--- config.mk ---
export PLATFORM = ihp-sg13g2
export DESIGN_NAME = clk_div_ctrl
export DESIGN_NICKNAME = d
export VERILOG_FILES = /design/src/rtl/clk_div_ctrl_pkg.sv /design/src/rtl/clk_div_ctrl_rr_arb2.sv /design/src/rtl/clk_div_ctrl.sv
export SDC_FILE = /design/constraint.sdc
export NUM_CORES = 1
export LEC_CHECK = 0
export ABC_AREA = 1
export BUFFER_PORTS_ARGS = -buffer_cell sg13g2_buf_2
export CAP_MARGIN = 5
export CORE_AREA = 22 22 108 111
export CTS_BUF_LIST = sg13g2_buf_4 sg13g2_buf_8
export CTS_CLUSTER_DIAMETER = 60
export CTS_CLUSTER_SIZE = 4
export DETAILED_ROUTE_END_ITERATION = 10
export DIE_AREA = 0 0 130 133
export PLACE_DENSITY = 0.72
export SETUP_SLACK_MARGIN = 0.5
export SYNTH_ARGS = -nofsm -noshare
export SYNTH_HDL_FRONTEND = slang
export SYNTH_HIERARCHICAL = 1
export SYNTH_SLANG_ARGS = --single-unit
--- constraint.sdc ---
create_clock -name clk -period 1.7 [get_ports clk]
set_input_delay 0 -clock clk [delete_from_list [all_inputs] [get_ports clk]]
set_output_delay 0 -clock clk [all_outputs]
set_load 0.01 [all_outputs]
--- src/rtl/clk_div_ctrl_pkg.sv ---
// Shared types and widths for the clk_div_ctrl clock-divider controller.
// Optional build macro CLK_DIV_CTRL_CNT_EN uses UPD_CNT_W and sat_inc().
package clk_div_ctrl_pkg;

    typedef enum logic [1:0] {
        IDLE = 2'd0,
        RUN  = 2'd1,
        PEND = 2'd2
    } state_t;

    localparam int DIV_W_DEFAULT = 8;
    localparam int UPD_CNT_W     = 8;

    localparam logic [UPD_CNT_W-1:0] UPD_CNT_MAX = '1;

    // Saturating increment for the update counter.
    function automatic logic [UPD_CNT_W-1:0] sat_inc(input logic [UPD_CNT_W-1:0] v);
        return (v == UPD_CNT_MAX) ? v : v + UPD_CNT_W'(1);
    endfunction

endpackage

--- src/rtl/clk_div_ctrl_rr_arb2.sv ---
// Two-requester round-robin arbiter; grant is one-hot or zero, and the
// priority pointer moves to the non-winning side whenever a grant is taken.
module rr_arb2
    import clk_div_ctrl_pkg::*;
(
    input  logic       clk,
    input  logic       reset,
    input  logic [1:0] req,
    input  logic       advance,
    output logic [1:0] gnt
);

    logic r_ptr;  // 0 favours requester 0 on contention

    always_comb begin
        // NOTE: gnt gets a default before the case so every path assigns it and no latch is inferred.
        gnt = 2'b00;
        case (req)
            2'b01:   gnt = 2'b01;
            2'b10:   gnt = 2'b10;
            2'b11:   gnt = r_ptr ? 2'b10 : 2'b01;
            default: gnt = 2'b00;
        endcase
    end

    always_ff @(posedge clk or posedge reset) begin
        // NOTE: sequential state uses non-blocking assignments so every flop samples pre-edge values.
        if (reset) begin
            r_ptr <= 1'b0;
        end else if (advance) begin
            r_ptr <= ~gnt[1];
        end
    end

endmodule

--- src/rtl/clk_div_ctrl.sv ---
// Programmable integer clock divider with round-robin shared config port and
// boundary-aligned ratio updates. Define CLK_DIV_CTRL_CNT_EN to add update_cnt.
module clk_div_ctrl
    import clk_div_ctrl_pkg::*;
#(
    parameter int W = DIV_W_DEFAULT
) (
    input  logic           clk,
    input  logic           reset,
    input  logic [1:0]     req_valid,
    input  logic [2*W-1:0] req_div,
    output logic [1:0]     req_ready,
    output logic [W-1:0]   cur_div,
    output logic           tick,
    output logic           div_out,
    output logic           running,
    output logic           update_done
`ifdef CLK_DIV_CTRL_CNT_EN
    ,output logic [UPD_CNT_W-1:0] update_cnt
`endif
);

    state_t       r_state;
    logic [W-1:0] r_cnt;
    logic [W-1:0] r_cur_div;
    logic [W-1:0] r_pend_div;
    logic         r_div_out;
    logic         r_update_done;

    logic [1:0]   w_gnt;
    logic [1:0]   w_ready;
    logic         w_accept;
    logic [W-1:0] w_acc_div;
    logic [W-1:0] w_last;
    logic         w_running;
    logic         w_tick;

    rr_arb2 u_arb (
        .clk     (clk),
        .reset   (reset),
        .req     (req_valid),
        .advance (w_accept),
        .gnt     (w_gnt)
    );

    // A held update blocks new requests until it has been applied.
    assign w_ready   = (r_state == PEND) ? 2'b00 : w_gnt;
    assign w_accept  = |(req_valid & w_ready);
    assign w_acc_div = w_gnt[1] ? req_div[2*W-1:W] : req_div[W-1:0];

    assign w_running = (r_state != IDLE);
    assign w_last    = r_cur_div - W'(1);
    assign w_tick    = w_running && (r_cnt == w_last);

    always_ff @(posedge clk or posedge reset) begin
        if (reset) begin
            r_state       <= IDLE;
            r_cnt         <= '0;
            r_cur_div     <= '0;
            r_pend_div    <= '0;
            r_div_out     <= 1'b0;
            r_update_done <= 1'b0;
        end else begin
            r_update_done <= 1'b0;

            if (w_running) begin
                if (w_tick) begin
                    r_cnt     <= '0;
                    r_div_out <= ~r_div_out;
                end else begin
                    r_cnt <= r_cnt + W'(1);
                end
            end

            // NOTE: a later non-blocking assignment to the same flop in this block overrides the counting default above.
            case (r_state)
                IDLE: begin
                    if (w_accept && (w_acc_div != '0)) begin
                        r_cur_div     <= w_acc_div;
                        r_cnt         <= '0;
                        r_div_out     <= 1'b0;
                        r_state       <= RUN;
                        r_update_done <= 1'b1;
                    end
                end
                RUN: begin
                    // A tick in the accept cycle still closes with the old ratio.
                    if (w_accept) begin
                        r_pend_div <= w_acc_div;
                        r_state    <= PEND;
                    end
                end
                PEND: begin
                    if (w_tick) begin
                        r_update_done <= 1'b1;
                        if (r_pend_div != '0) begin
                            r_cur_div <= r_pend_div;
                            r_state   <= RUN;
                        end else begin
                            r_cur_div <= '0;
                            r_div_out <= 1'b0;
                            r_state   <= IDLE;
                        end
                    end
                end
                default: r_state <= IDLE;
            endcase
        end
    end

`ifdef CLK_DIV_CTRL_CNT_EN
    logic [UPD_CNT_W-1:0] r_update_cnt;

    always_ff @(posedge clk or posedge reset) begin
        if (reset) begin
            r_update_cnt <= '0;
        end else if (r_update_done) begin
            r_update_cnt <= sat_inc(r_update_cnt);
        end
    end

    assign update_cnt = r_update_cnt;
`endif

    assign req_ready   = w_ready;
    assign cur_div     = r_cur_div;
    assign tick        = w_tick;
    assign div_out     = r_div_out;
    assign running     = w_running;
    assign update_done = r_update_done;

endmodule

==> results of run 1 <==
==> flip-flops by register name (all words and copies together), names as in the netlist <==
signal,flops
u_arb/r_ptr,1
r_cnt,8
div_out,1
cur_div,8
r_pend_div,8
r_state,2
update_done,1
==> cell families after synthesis <==
logic type / after synthesis
flops: 29
compound gates: 36
simple gates: 121
xor+xnor: 12
mux: 4
buf+inv: 37
==> synth_stat cells, types with 2 or more instances <==
cell type and instances:
a21oi_1 15, buf_1 2, buf_2 2, buf_4 2, dfrbpq_1 29, inv_1 28, mux2_1 4, nand2_1 40
nand2_2 21, nand2b_1 6, nand2b_2 2, nand3_1 6, nand4_1 11, nor2_1 21, nor2_2 5, nor2b_1 3
nor3_1 2, nor4_1 2, o21ai_1 19, xnor2_1 10, xor2_1 2
==> how the worst max path moves through the flow <==
stage | cells past startpoint | start | end
CTS | 13 | u_arb/r_ptr | r_cnt[7]
global placement | 12 | cur_div[1] | cur_div[7]
finish | 13 | u_arb/r_ptr | r_cnt[7]
detailed placement | 11 | u_arb/r_ptr | cur_div[5]
floorplan | 12 | u_arb/r_ptr | cur_div[4]
global route | 13 | u_arb/r_ptr | r_cnt[7]
==> critical path, delay by kind of cell (launching register included) <==
family / cells / cell delay [ns]
flops: 1 / 0.19
buf+inv: 4 / 0.31
simple gates: 7 / 0.51
mux: 1 / 0.17
compound gates: 1 / 0.14
==> routing by layer <==
layer | part of all wire [%] | vias up | track usage, %
Metal4 | 1.2 | 0 | 0
Metal5 | 0 | - | 0
Metal2 | 54 | 767 | 13.1
Metal3 | 45 | 21 | 8.82
Metal1 | - | 963 | -
==> what timing repair did <==
action | 4_1_cts | 5_1_grt
setup endpoints to repair | 28 | 29
hold endpoints to repair | 1 | 0
pin swaps | 12 | 8
setup buffers | 21 | 9
hold buffers | 1 | 0
resized for setup | 16 | 6
==> area by class of cell <==
class | count | area, sq um | area share (%)
flip-flops and latches | 29 | 1430 | 34.1
repair buffers | 78 | 729 | 17.4
inverters | 30 | 181 | 4.33
clock buffers | 9 | 131 | 3.12
clock inverters | 7 | 38.1 | 0.910
multi-input cells | 173 | 1680 | 40.2
==> where the power goes <==
| part | internal, mW | switching [mW] | total, mW |
|---|---|---|---|
| sequential | 1.33 | 0.175 | 1.51 |
| combinational | 0.646 | 0.709 | 1.36 |
| clock | 0.206 | 0.184 | 0.390 |
==> out/results.txt, run 1 <==
The die footprint is 17300 sq um. The reported leakage power came out at 226 nW. The post-synth net total is 259. After the last flow step, the layout net total stands at 341. The max-fanout violation count is 0, and the total placed cells including tap cells is 279. Number of setup violations in the final report: 0. The violation count after the first detailed-route iteration is 58. The library cells used most frequently in the layout, excluding fill and tap cells, are buf_2, nand2_1, buf_1.

In this run the critical register-to-register path is launched from u_arb/r_ptr. The logs give 0 for the initial antenna violation count and 3330 sq um for the post-synth design cell area. Cells with a size suffix above 1 make up 31.9% of the layout. TritonCTS built the clock tree.

The number of cell instances on the worst register-to-register path came out at 13. The maximum number of pins on one net before global-route repair came out at 9. For this design the top-level I/O count stands at 34.

The worst register-to-register path has a setup slack of 0.27 ns. After Yosys synthesis, and, or, nand and nor cells account for 32.2% of the synthesized area. Maximum clock path buffer count: 2. Placer congestion estimate: 0.543. The most used flip-flop cell after synthesis is dfrbpq_1. The worst hold path begins at req_valid[1].

In the final routing, the length of wire on Metal2 measures 3.43 mm. Max-cap violations in this run came to 0. The number of clock buffers added by TritonCTS is 9. The area growth from synthesis to layout is 25.8%. In this run, distinct cell masters in the synthesized netlist total 28.

Adding up every negative setup slack in the final design gives 0 ns. The routed design uses 75 um of Metal4 wire. The total via count in the routed design is 1751.

Once detail routing completed, the nets flagged for antenna violations numbered 0. For the pin with the worst max-slew slack, the measured transition is 0.251 ns. The final count of hold timing violations was 0. From left edge to right edge, the die measures 130 um.

The run gives 0.22 ns as the later-pin clock latency in the skew report. The xor-xnor portion of the synthesized cell area is 5.23%, and the synthesized-area fraction occupied by ao, oa, aoi and oai cells is 9.98%. Count of pins over their slew limit: 0. The height of the die works out to 133 um. The top fanout value on the critical path is 7. The first TritonRoute pass finished after 4 iterations. The endpoint identified for the worst register-to-register timing path is r_cnt[7]. CTS built an H-tree with a depth of 3. The post-detailed-route DRC marker count was 0.

The routed design could run at a clock period as short as 1.43 ns. The main combinational cell family by area after synthesis was simple AND/OR/NAND/NOR gates. The worst setup path is captured at a flip-flop.

The tools report the area of placed instances as 3670 sq um. The initialized floorplan defines 23 standard-cell rows. During synthesis, Yosys emitted a total of 4 warnings.

The min-delay analysis places its worst path in the category in2reg. The share of the cycle needed by the critical path after routing was 83.9%. At the worst endpoint, the arrival time is 1.53 ns. Cell seen most often among critical-path stages: nand2_2. The total global routing overflow was 0; the total length of routed wires was 6.40 mm. The worst-case setup slack after placement came out at 0.147 ns. The starting density of the core came out at 44.5%.

The area share of the largest cell type after synthesis is 42.7%, and the worst hold slack after final layout is 0.0568 ns. Library cell used as clock root buffer: buf_4. Sorting the synthesized cells by area gives the leading types as dfrbpq_1, nand2_1, nand2_2, o21ai_1, inv_1.

Multiplexer cells account for 2.18% of the synthesized area. The flow inserted 0 tap cells. Buffers placed on the I/O ports in this run total 33. The tools report the number of global-route vias before repair as 1764.

The repair_antennas step left the layout with diodes totalling 0. Placed wire-length estimate: 4.77 mm. Of the synthesized area, sequential elements account for 42.7%. For this run, the share of the core covered by cells in the final layout is 56.1%. The average instance area after synthesis is 13.9 sq um. Cell with the biggest individual delay on the critical path: dfrbpq_2. Of all cell types, the one taking the most synthesized area is dfrbpq_1. After routing the design area is 4190 sq um. Clock-pin slew was measured on the worst setup and hold paths at 0.04 ns. After detailed routing, the number of vias per cell comes to 5.37.

Wire segments on Metal3 add up to 2.90 mm in the final route. Across all setup checks in the final design, the least slack found is 0.273 ns. The worst setup path is launched from a flip-flop.

Fill cells in the final layout number 437. Dividing the detail-routed wire length by the instance count gives 19.6 um. The region available for standard cell placement spans 7470 sq um.

Classification of the worst setup path: reg2reg. The clock net in this run drives a total of 29 sinks. The flow ran to the end, and the final reports show no timing, DRC or antenna violations.

The first global-routing pass estimated 10.4 mm of wire. The signal on the critical path passes through nand2_2 -> nand2_2 -> buf_8 -> mux2_1 -> inv_2 -> nand4_1 -> o21ai_1 -> nand2_2 -> buf_8 -> buf_1 -> nand2_2 -> nand3_1 -> nand2_1. Overall power consumption after layout is estimated at 3.25 mW. After technology mapping, the gate count stands at 239. Highest ir drop seen on vdd: 0.00571 V. The highest clock rate is 701 MHz, and the largest stage delay on the critical path is 0.19 ns. Leaving out fill and tap cells, the most frequent cell in the layout is buf_2.

Counting instances, the worst hold path has a depth of 4. Setup repair after global routing could not meet its margin everywhere. In this run the tightest slew margin relative to its limit is 90.0%.

The ratio of total power to cell area works out to 777 nW/um^2. The worst hold path terminates at u_arb/r_ptr. Counting flops and latches in the post-synthesis netlist gives 29.

The total global-route track usage is 5.34%, and the final setup skew is 0.00885 ns. The critical path data required time came out at 1.80 ns. For the number of cells in the finished layout apart from fillers, the log shows 326.
Power figures use the tool's default switching activity.
==> run 2, diff against run 1 <==
clock period = 1.5 ns   (was 1.7 ns; I/O delays follow)
==> out/results.txt, run 2 (synthesis gave the netlist of run 1 again) <==
The flow ran to the end, and the final reports show no timing, DRC or antenna violations. Number of inserted diodes: 0 (unchanged). The run gives 7470 sq um (unchanged) as the placeable core area.

The critical path data required time is 1.60 ns (-0.20 ns), and the total via count in the routed design is 1779 (+1.6%). The count of pins over their slew limit is 0 (unchanged). The slew at the pin with the worst max-slew slack was 0.227 ns (-0.0239 ns); the first-pass GRT wire length was 10.1 mm (-2.6%).

Clock transition at the registers of the reported paths: 0.04 ns (about the same). The tools report the number of buffers inserted during clock tree synthesis as 9 (unchanged). The count of cell instances traversed by the critical path came out at 14 (+1).

The die width is 130 um (unchanged). The tools report the maximum clock path buffer count as 2 (unchanged). The post-detailed-route DRC marker count is 0 (unchanged), and the buffers plus inverters on the worst setup path is 3 (-1). For the count of TritonRoute iterations in the first routing pass, the log shows 4 (unchanged). The footprint of the multi-input gates is 1690 sq um (+0.32%). The logs give 44.5% (unchanged) for the starting density of the core and 34 (unchanged) for the number of I/O pins. Traced cell by cell, the critical path runs through nor2_2 -> nand3_1 -> buf_1 -> nor2_2 -> nand2b_2 -> nand2_1 -> xnor2_1 -> nor2_2 -> nand2_2 -> nand2_2 -> buf_2 -> buf_8 -> nand4_1 -> nand2_2. The run gives 0.00844 ns (-0.000414 ns) as the final setup skew. The worst hold slack after final layout was 0.0714 ns (+0.0147 ns). Height of the die: 133 um (unchanged). Number of clock sinks: 29 (unchanged).

The normalized max-slew margin was 90.9% (+0.95 points). Among all stages on the critical path, the largest delay is contributed by dfrbpq_2. The H-tree level count came out at 3 (unchanged). Leaving out fill and tap cells, the most frequent cell in the layout is buf_2. Number of setup violations in the final report: 0 (unchanged). The startpoint type of the worst setup path is a flip-flop. The number of cell instances on the worst register-to-register path came out at 14 (+1). TritonCTS built the clock tree.

The fraction of layout cells with a size suffix above 1 is 32.1% (+0.24 points). For the post-layout net count, the log shows 351 (+2.9%). The reported leakage power was 222 nW (-2.1%). The maximum number of pins on one net before global-route repair is 9 (unchanged), and the number of inserted filler cells in the final layout is 426 (-2.5%). The total length of routed wires came out at 6.69 mm (+4.5%).

The share of the cycle needed by the critical path after routing is 97.5% (+14 points), and the number of global-route vias before repair is 1749 (-0.85%). The logs give 0 (unchanged) for the max-fanout violation count and 285 (+2.2%) for the total placed cells including tap cells. In the layout the commonest cells are buf_2, buf_1, nand2_1. The die footprint is 17300 sq um (unchanged), and the minimum clock period is 1.46 ns (+0.0353 ns). Setup repair after global routing could not meet its margin everywhere. The category of cells accounting for the largest share of critical-path delay was simple AND/OR/NAND/NOR gates. The path class of the tightest hold or removal check is in2reg. Later-pin clock latency in the skew report: 0.22 ns (about the same). Initial antenna violation count: 0 (unchanged). The tools report the highest clock rate as 684 MHz (-2.4%). The depth of the worst hold-timing path is 5 (+1).

The logs give 336 (+3.1%) for the number of cells in the finished layout apart from fillers and 0 (unchanged) for the total global routing overflow. The tools report the signal arrival time at the worst endpoint as 1.56 ns (+0.03 ns). The inserted tap cell count is 0 (unchanged). The mean number of vias per cell works out to 5.29 (-1.4%).

The violation count after the first detailed-route iteration is 59 (+1.7%), and the count of input and output buffers is 33 (unchanged). The ratio of total power to cell area came out at 874 nW/um^2 (+13%). The largest stage delay on the critical path was 0.20 ns (about the same). Highest ir drop seen on vdd: 0.00803 V (+41%). The run gives 3.75 mW (+15%) as the total power.

CTS placed an instance of buf_4 at the clock tree root. The worst setup path is captured at a flip-flop. The logs give 4.85 mm (+1.8%) for the placed wire-length estimate and 5.19% (-0.15 points) for the total global-route track usage. The top fanout value on the critical path works out to 5 (-2). The tools report the residual antenna-violating net count after detailed routing as 0 (unchanged).

The mean routed wirelength per cell was 19.9 um (+1.4%). The area of all sequential standard cells was 1430 sq um (+0.25%); the final count of hold timing violations was 0 (unchanged). From synthesis to final layout, the design area changed by 29.1%. The number of maximum-capacitance violations was 0 (unchanged); the placer congestion estimate was 0.544 (+0.18%). The classification of the worst setup path was reg2reg. Row count: 23 (unchanged).
run 2: cell count changes in the layout (fill, tap and decap cells not counted), sizes merged:
cell  previous run  this run
buf             86        96
run 2: final timing paths:
| path | from | end | slack, ns |
|---|---|---|---|
| setup / recovery | cur_div[1] | cur_div[2] | 0.04 |
| hold / removal | req_valid[0] | u_arb/r_ptr | 0.07 |
| min in group asynchronous | reset | u_arb/r_ptr | 0.36 |
| max in group asynchronous | reset | r_pend_div[6] | 0.66 |
| hold reg to reg | r_pend_div[7] | r_pend_div[7] | 0.31 |
| setup reg to reg | cur_div[1] | cur_div[2] | 0.04 |
run 2: repair_timing:
item	4_1_cts	5_1_grt
resized for setup	17	12
setup endpoints to repair	29	30
setup buffers	18	16
pin swaps	13	14
hold buffers	1	0
hold endpoints to repair	1	0
run 2: per-layer routing:
layer,vias to the layer above,routed length [um],track usage (%)
Metal1,982,-,-
Metal2,768,3700,13.3
Metal3,29,2840,8.08
Metal4,0,158,0.110
Metal5,-,0,0
run 2: layout make-up:
cell class              instances  share of cell area [%]
clock inverters                 7                   0.887
flip-flops and latches         29                    33.3
clock buffers                   9                    3.04
inverters                      30                    4.27
multi-input cells             173                    39.3
repair buffers                 88                    19.2
run 2: worst register-to-register path, stage by stage (launching register included):
cell and delay (ns):
dfrbpq_2 0.20, nor2_2 0.12, nand3_1 0.15, buf_1 0.11, nor2_2 0.06, nand2b_2 0.06
nand2_1 0.05, xnor2_1 0.07, nor2_2 0.07, nand2_2 0.08, nand2_2 0.05, buf_2 0.08
buf_8 0.07, nand4_1 0.11, nand2_2 0.06
run 2: where the power goes:
part / switching, mW / internal, mW / total [mW]
combinational: 0.860 / 0.771 / 1.63
clock: 0.199 / 0.233 / 0.432
sequential: 0.175 / 1.52 / 1.69
run 2: stage by stage:
stage          setup TNS (ns)  instance area (sq um)  worst slack [ns]  utilization [%]
6_report                    0                   4290            0.0380             57.5
2_1_floorplan               0                   3360             0.254                -
5_1_grt                -0.295                   4290           -0.0504             57.5
3_5_place_dp                0                   3720            0.0458             49.8
3_3_place_gp                0                   3720             0.101             49.8
4_1_cts                     0                   4130             0.125             55.3
==> run 3, diff against run 2 <==
BUFFER_PORTS_ARGS = default   (was -buffer_cell sg13g2_buf_2)
DONT_BUFFER_PORTS = 1   (was default)
PLACE_DENSITY = 0.67   (was 0.72)
==> out/results.txt, run 3 (synthesis gave the netlist of run 1 again) <==
The flow ran to the end, and the final reports show no timing, DRC or antenna violations. The top cell types in the final layout, fill and taps aside, are buf_1, nand2_1, nand2_2. The later-pin clock latency in the skew report was 0.22 ns (about the same); the total global-route track usage was 4.95% (-0.23 points). The run gives 9.55 mm (-5.8%) as the first-pass GRT wire length. The residual antenna-violating net count after detailed routing was 0 (unchanged). The run gives 0 (unchanged) as the number of maximum-capacitance violations. The number of setup violations in the final report came out at 0 (unchanged). The area of all sequential standard cells is 1430 sq um (-0.13%). The fraction of layout cells with a size suffix above 1 works out to 27.1% (-5.1 points).

The ratio of total power to cell area is 901 nW/um^2 (+3.1%), and the critical path data required time is 1.61 ns (about the same). The clock transition at the registers of the reported paths was 0.04 ns (about the same); the post-layout net count was 319 (-9.1%). Starting density of the core: 44.5% (unchanged). Relative to the synthesized area, the layout overhead comes to 21.8%. The library cell used most frequently in the layout, excluding fill and tap cells, is buf_1. The number of inserted filler cells in the final layout is 444 (+4.2%), and the total length of routed wires is 5.99 mm (-10%). The setup path with the least slack is of type reg2reg. The mean number of vias per cell was 5.29 (about the same). TritonCTS built the clock tree. The startpoint type of the worst setup path was a flip-flop.

The footprint of the multi-input gates was 1720 sq um (+1.7%); the reported leakage power was 233 nW (+5.2%). The count of pins over their slew limit came out at 0 (unchanged). The tools report the number of clock sinks as 29 (unchanged). The worst setup path is captured at a flip-flop.

The number of buffers inserted during clock tree synthesis was 9 (unchanged); the total negative slack for setup checks was 0 ns (unchanged). The maximum clock path buffer count was 2 (unchanged); the top fanout value on the critical path was 6 (+1). The highest ir drop seen on vdd came out at 0.00426 V (-47%).

The number of global-route vias before repair is 1583 (-9.5%), and the minimum clock period is 1.40 ns (-0.0668 ns). The final count of hold timing violations is 0 (unchanged), and the count of input and output buffers is 0 (-100%). The total global routing overflow is 0 (unchanged), and the post-detailed-route DRC marker count is 0 (unchanged). Slew at the pin with the worst max-slew slack: 0.226 ns (-0.00122 ns).

The highest clock rate was 717 MHz (+4.8%). The root buffer cell chosen for the clock tree is buf_4. The share of the cycle needed by the critical path after routing came out at 93.0% (-4.5 points). Setup repair after global routing could not meet its margin everywhere. The maximum number of pins on one net before global-route repair is 9 (unchanged), and the violation count after the first detailed-route iteration is 84 (+42%). The placer congestion estimate is 0.524 (-3.7%), and the die width is 130 um (unchanged).

The normalized max-slew margin was 91.0% (about the same); the final design utilization was 54.2% (-3.3 points). The tools report the total length of routed Metal3 wires as 2.66 mm (-6.2%). The row count is 23 (unchanged). The final setup skew is 0.00559 ns (-0.00285 ns), and the H-tree level count is 3 (unchanged).

For the total via count in the routed design, the log shows 1604 (-9.8%). The tools report the placed wire-length estimate as 4.56 mm (-6.1%). The max-fanout violation count was 0 (unchanged); the number of inserted diodes was 0 (unchanged). The class of the tightest hold or removal check was in2reg. The initial antenna violation count is 0 (unchanged). The die footprint was 17300 sq um (unchanged); the height of the die was 133 um (unchanged). The run gives 0 (unchanged) as the inserted tap cell count. The run gives 74 um (-53%) as the total Metal4 wirelength after detailed routing.

Signal arrival time at the worst endpoint: 1.50 ns (-0.06 ns). The mean routed wirelength per cell is 19.8 um (-0.65%), and the placeable core area is 7470 sq um (unchanged). The tools report the Metal2 wire length as 3.26 mm (-12%). The number of I/O pins came out at 34 (unchanged). The tools report the count of TritonRoute iterations in the first routing pass as 4 (unchanged).
[run 3: path summary, 6_finish.rpt]
check / from / to / slack [ns] / depth (start not counted)
setup reg to reg: cur_div[1] / cur_div[2] / 0.10 / 14
hold / removal: req_div[15] / r_pend_div[7] / 0.01 / 3
min in group asynchronous: reset / r_cnt[0] / 0.06 / 1
setup / recovery: cur_div[1] / cur_div[2] / 0.10 / 14
hold reg to reg: r_pend_div[2] / r_pend_div[2] / 0.31 / 2
max in group asynchronous: reset / r_pend_div[6] / 1.14 / 2
[run 3: final cells by class]
type | count | area share, %
repair buffers | 56 | 13.5
clock buffers | 9 | 3.22
clock inverters | 6 | 0.806
inverters | 30 | 4.88
multi-input cells | 173 | 42.4
flip-flops and latches | 29 | 35.2
[run 3: timing repair]
item                                    4_1_cts  5_1_grt
hold buffers                                  3        0
endpoints found under the setup margin       29       29
pin swaps                                    16       25
hold endpoints to repair                      2        0
cloned                                        0        0
setup buffers                                16       10
resized for setup                            26       16
[run 3: worst max-delay path: stages (launching register included)]
cell	delay, ns
dfrbpq_2	0.21
nor2_2	0.10
nand3_1	0.11
buf_1	0.10
nor2_2	0.06
nand2b_2	0.07
nand2_1	0.05
xnor2_1	0.08
nor2_2	0.07
nand2_2	0.06
nand2_2	0.06
nand3_1	0.10
buf_2	0.13
nand2_2	0.04
nand2_2	0.04
[run 3: routing by layer]
layer,GRT usage (%),part of all wire [%]
Metal3,8.02,44
Metal5,0,0
Metal4,0,1.2
Metal2,12.4,54
[run 3: per-stage QoR]
step	hold WS [ns]	power (mW)	setup WS [ns]	area [sq um]	cells
2_1_floorplan	0.126	2.67	0.254	3360	239
3_3_place_gp	0.134	2.90	0.0396	3460	259
3_5_place_dp	0.134	2.93	0.00891	3460	259
4_1_cts	0.0109	3.53	0.106	3890	293
5_1_grt	0.0131	3.89	-0.0224	4050	303
6_report	0.0134	3.65	0.105	4050	303
[run 3: report_power, final]
part	internal (mW)	switching, mW	total, mW
clock	0.231	0.202	0.433
sequential	1.51	0.204	1.72
combinational	0.705	0.795	1.50
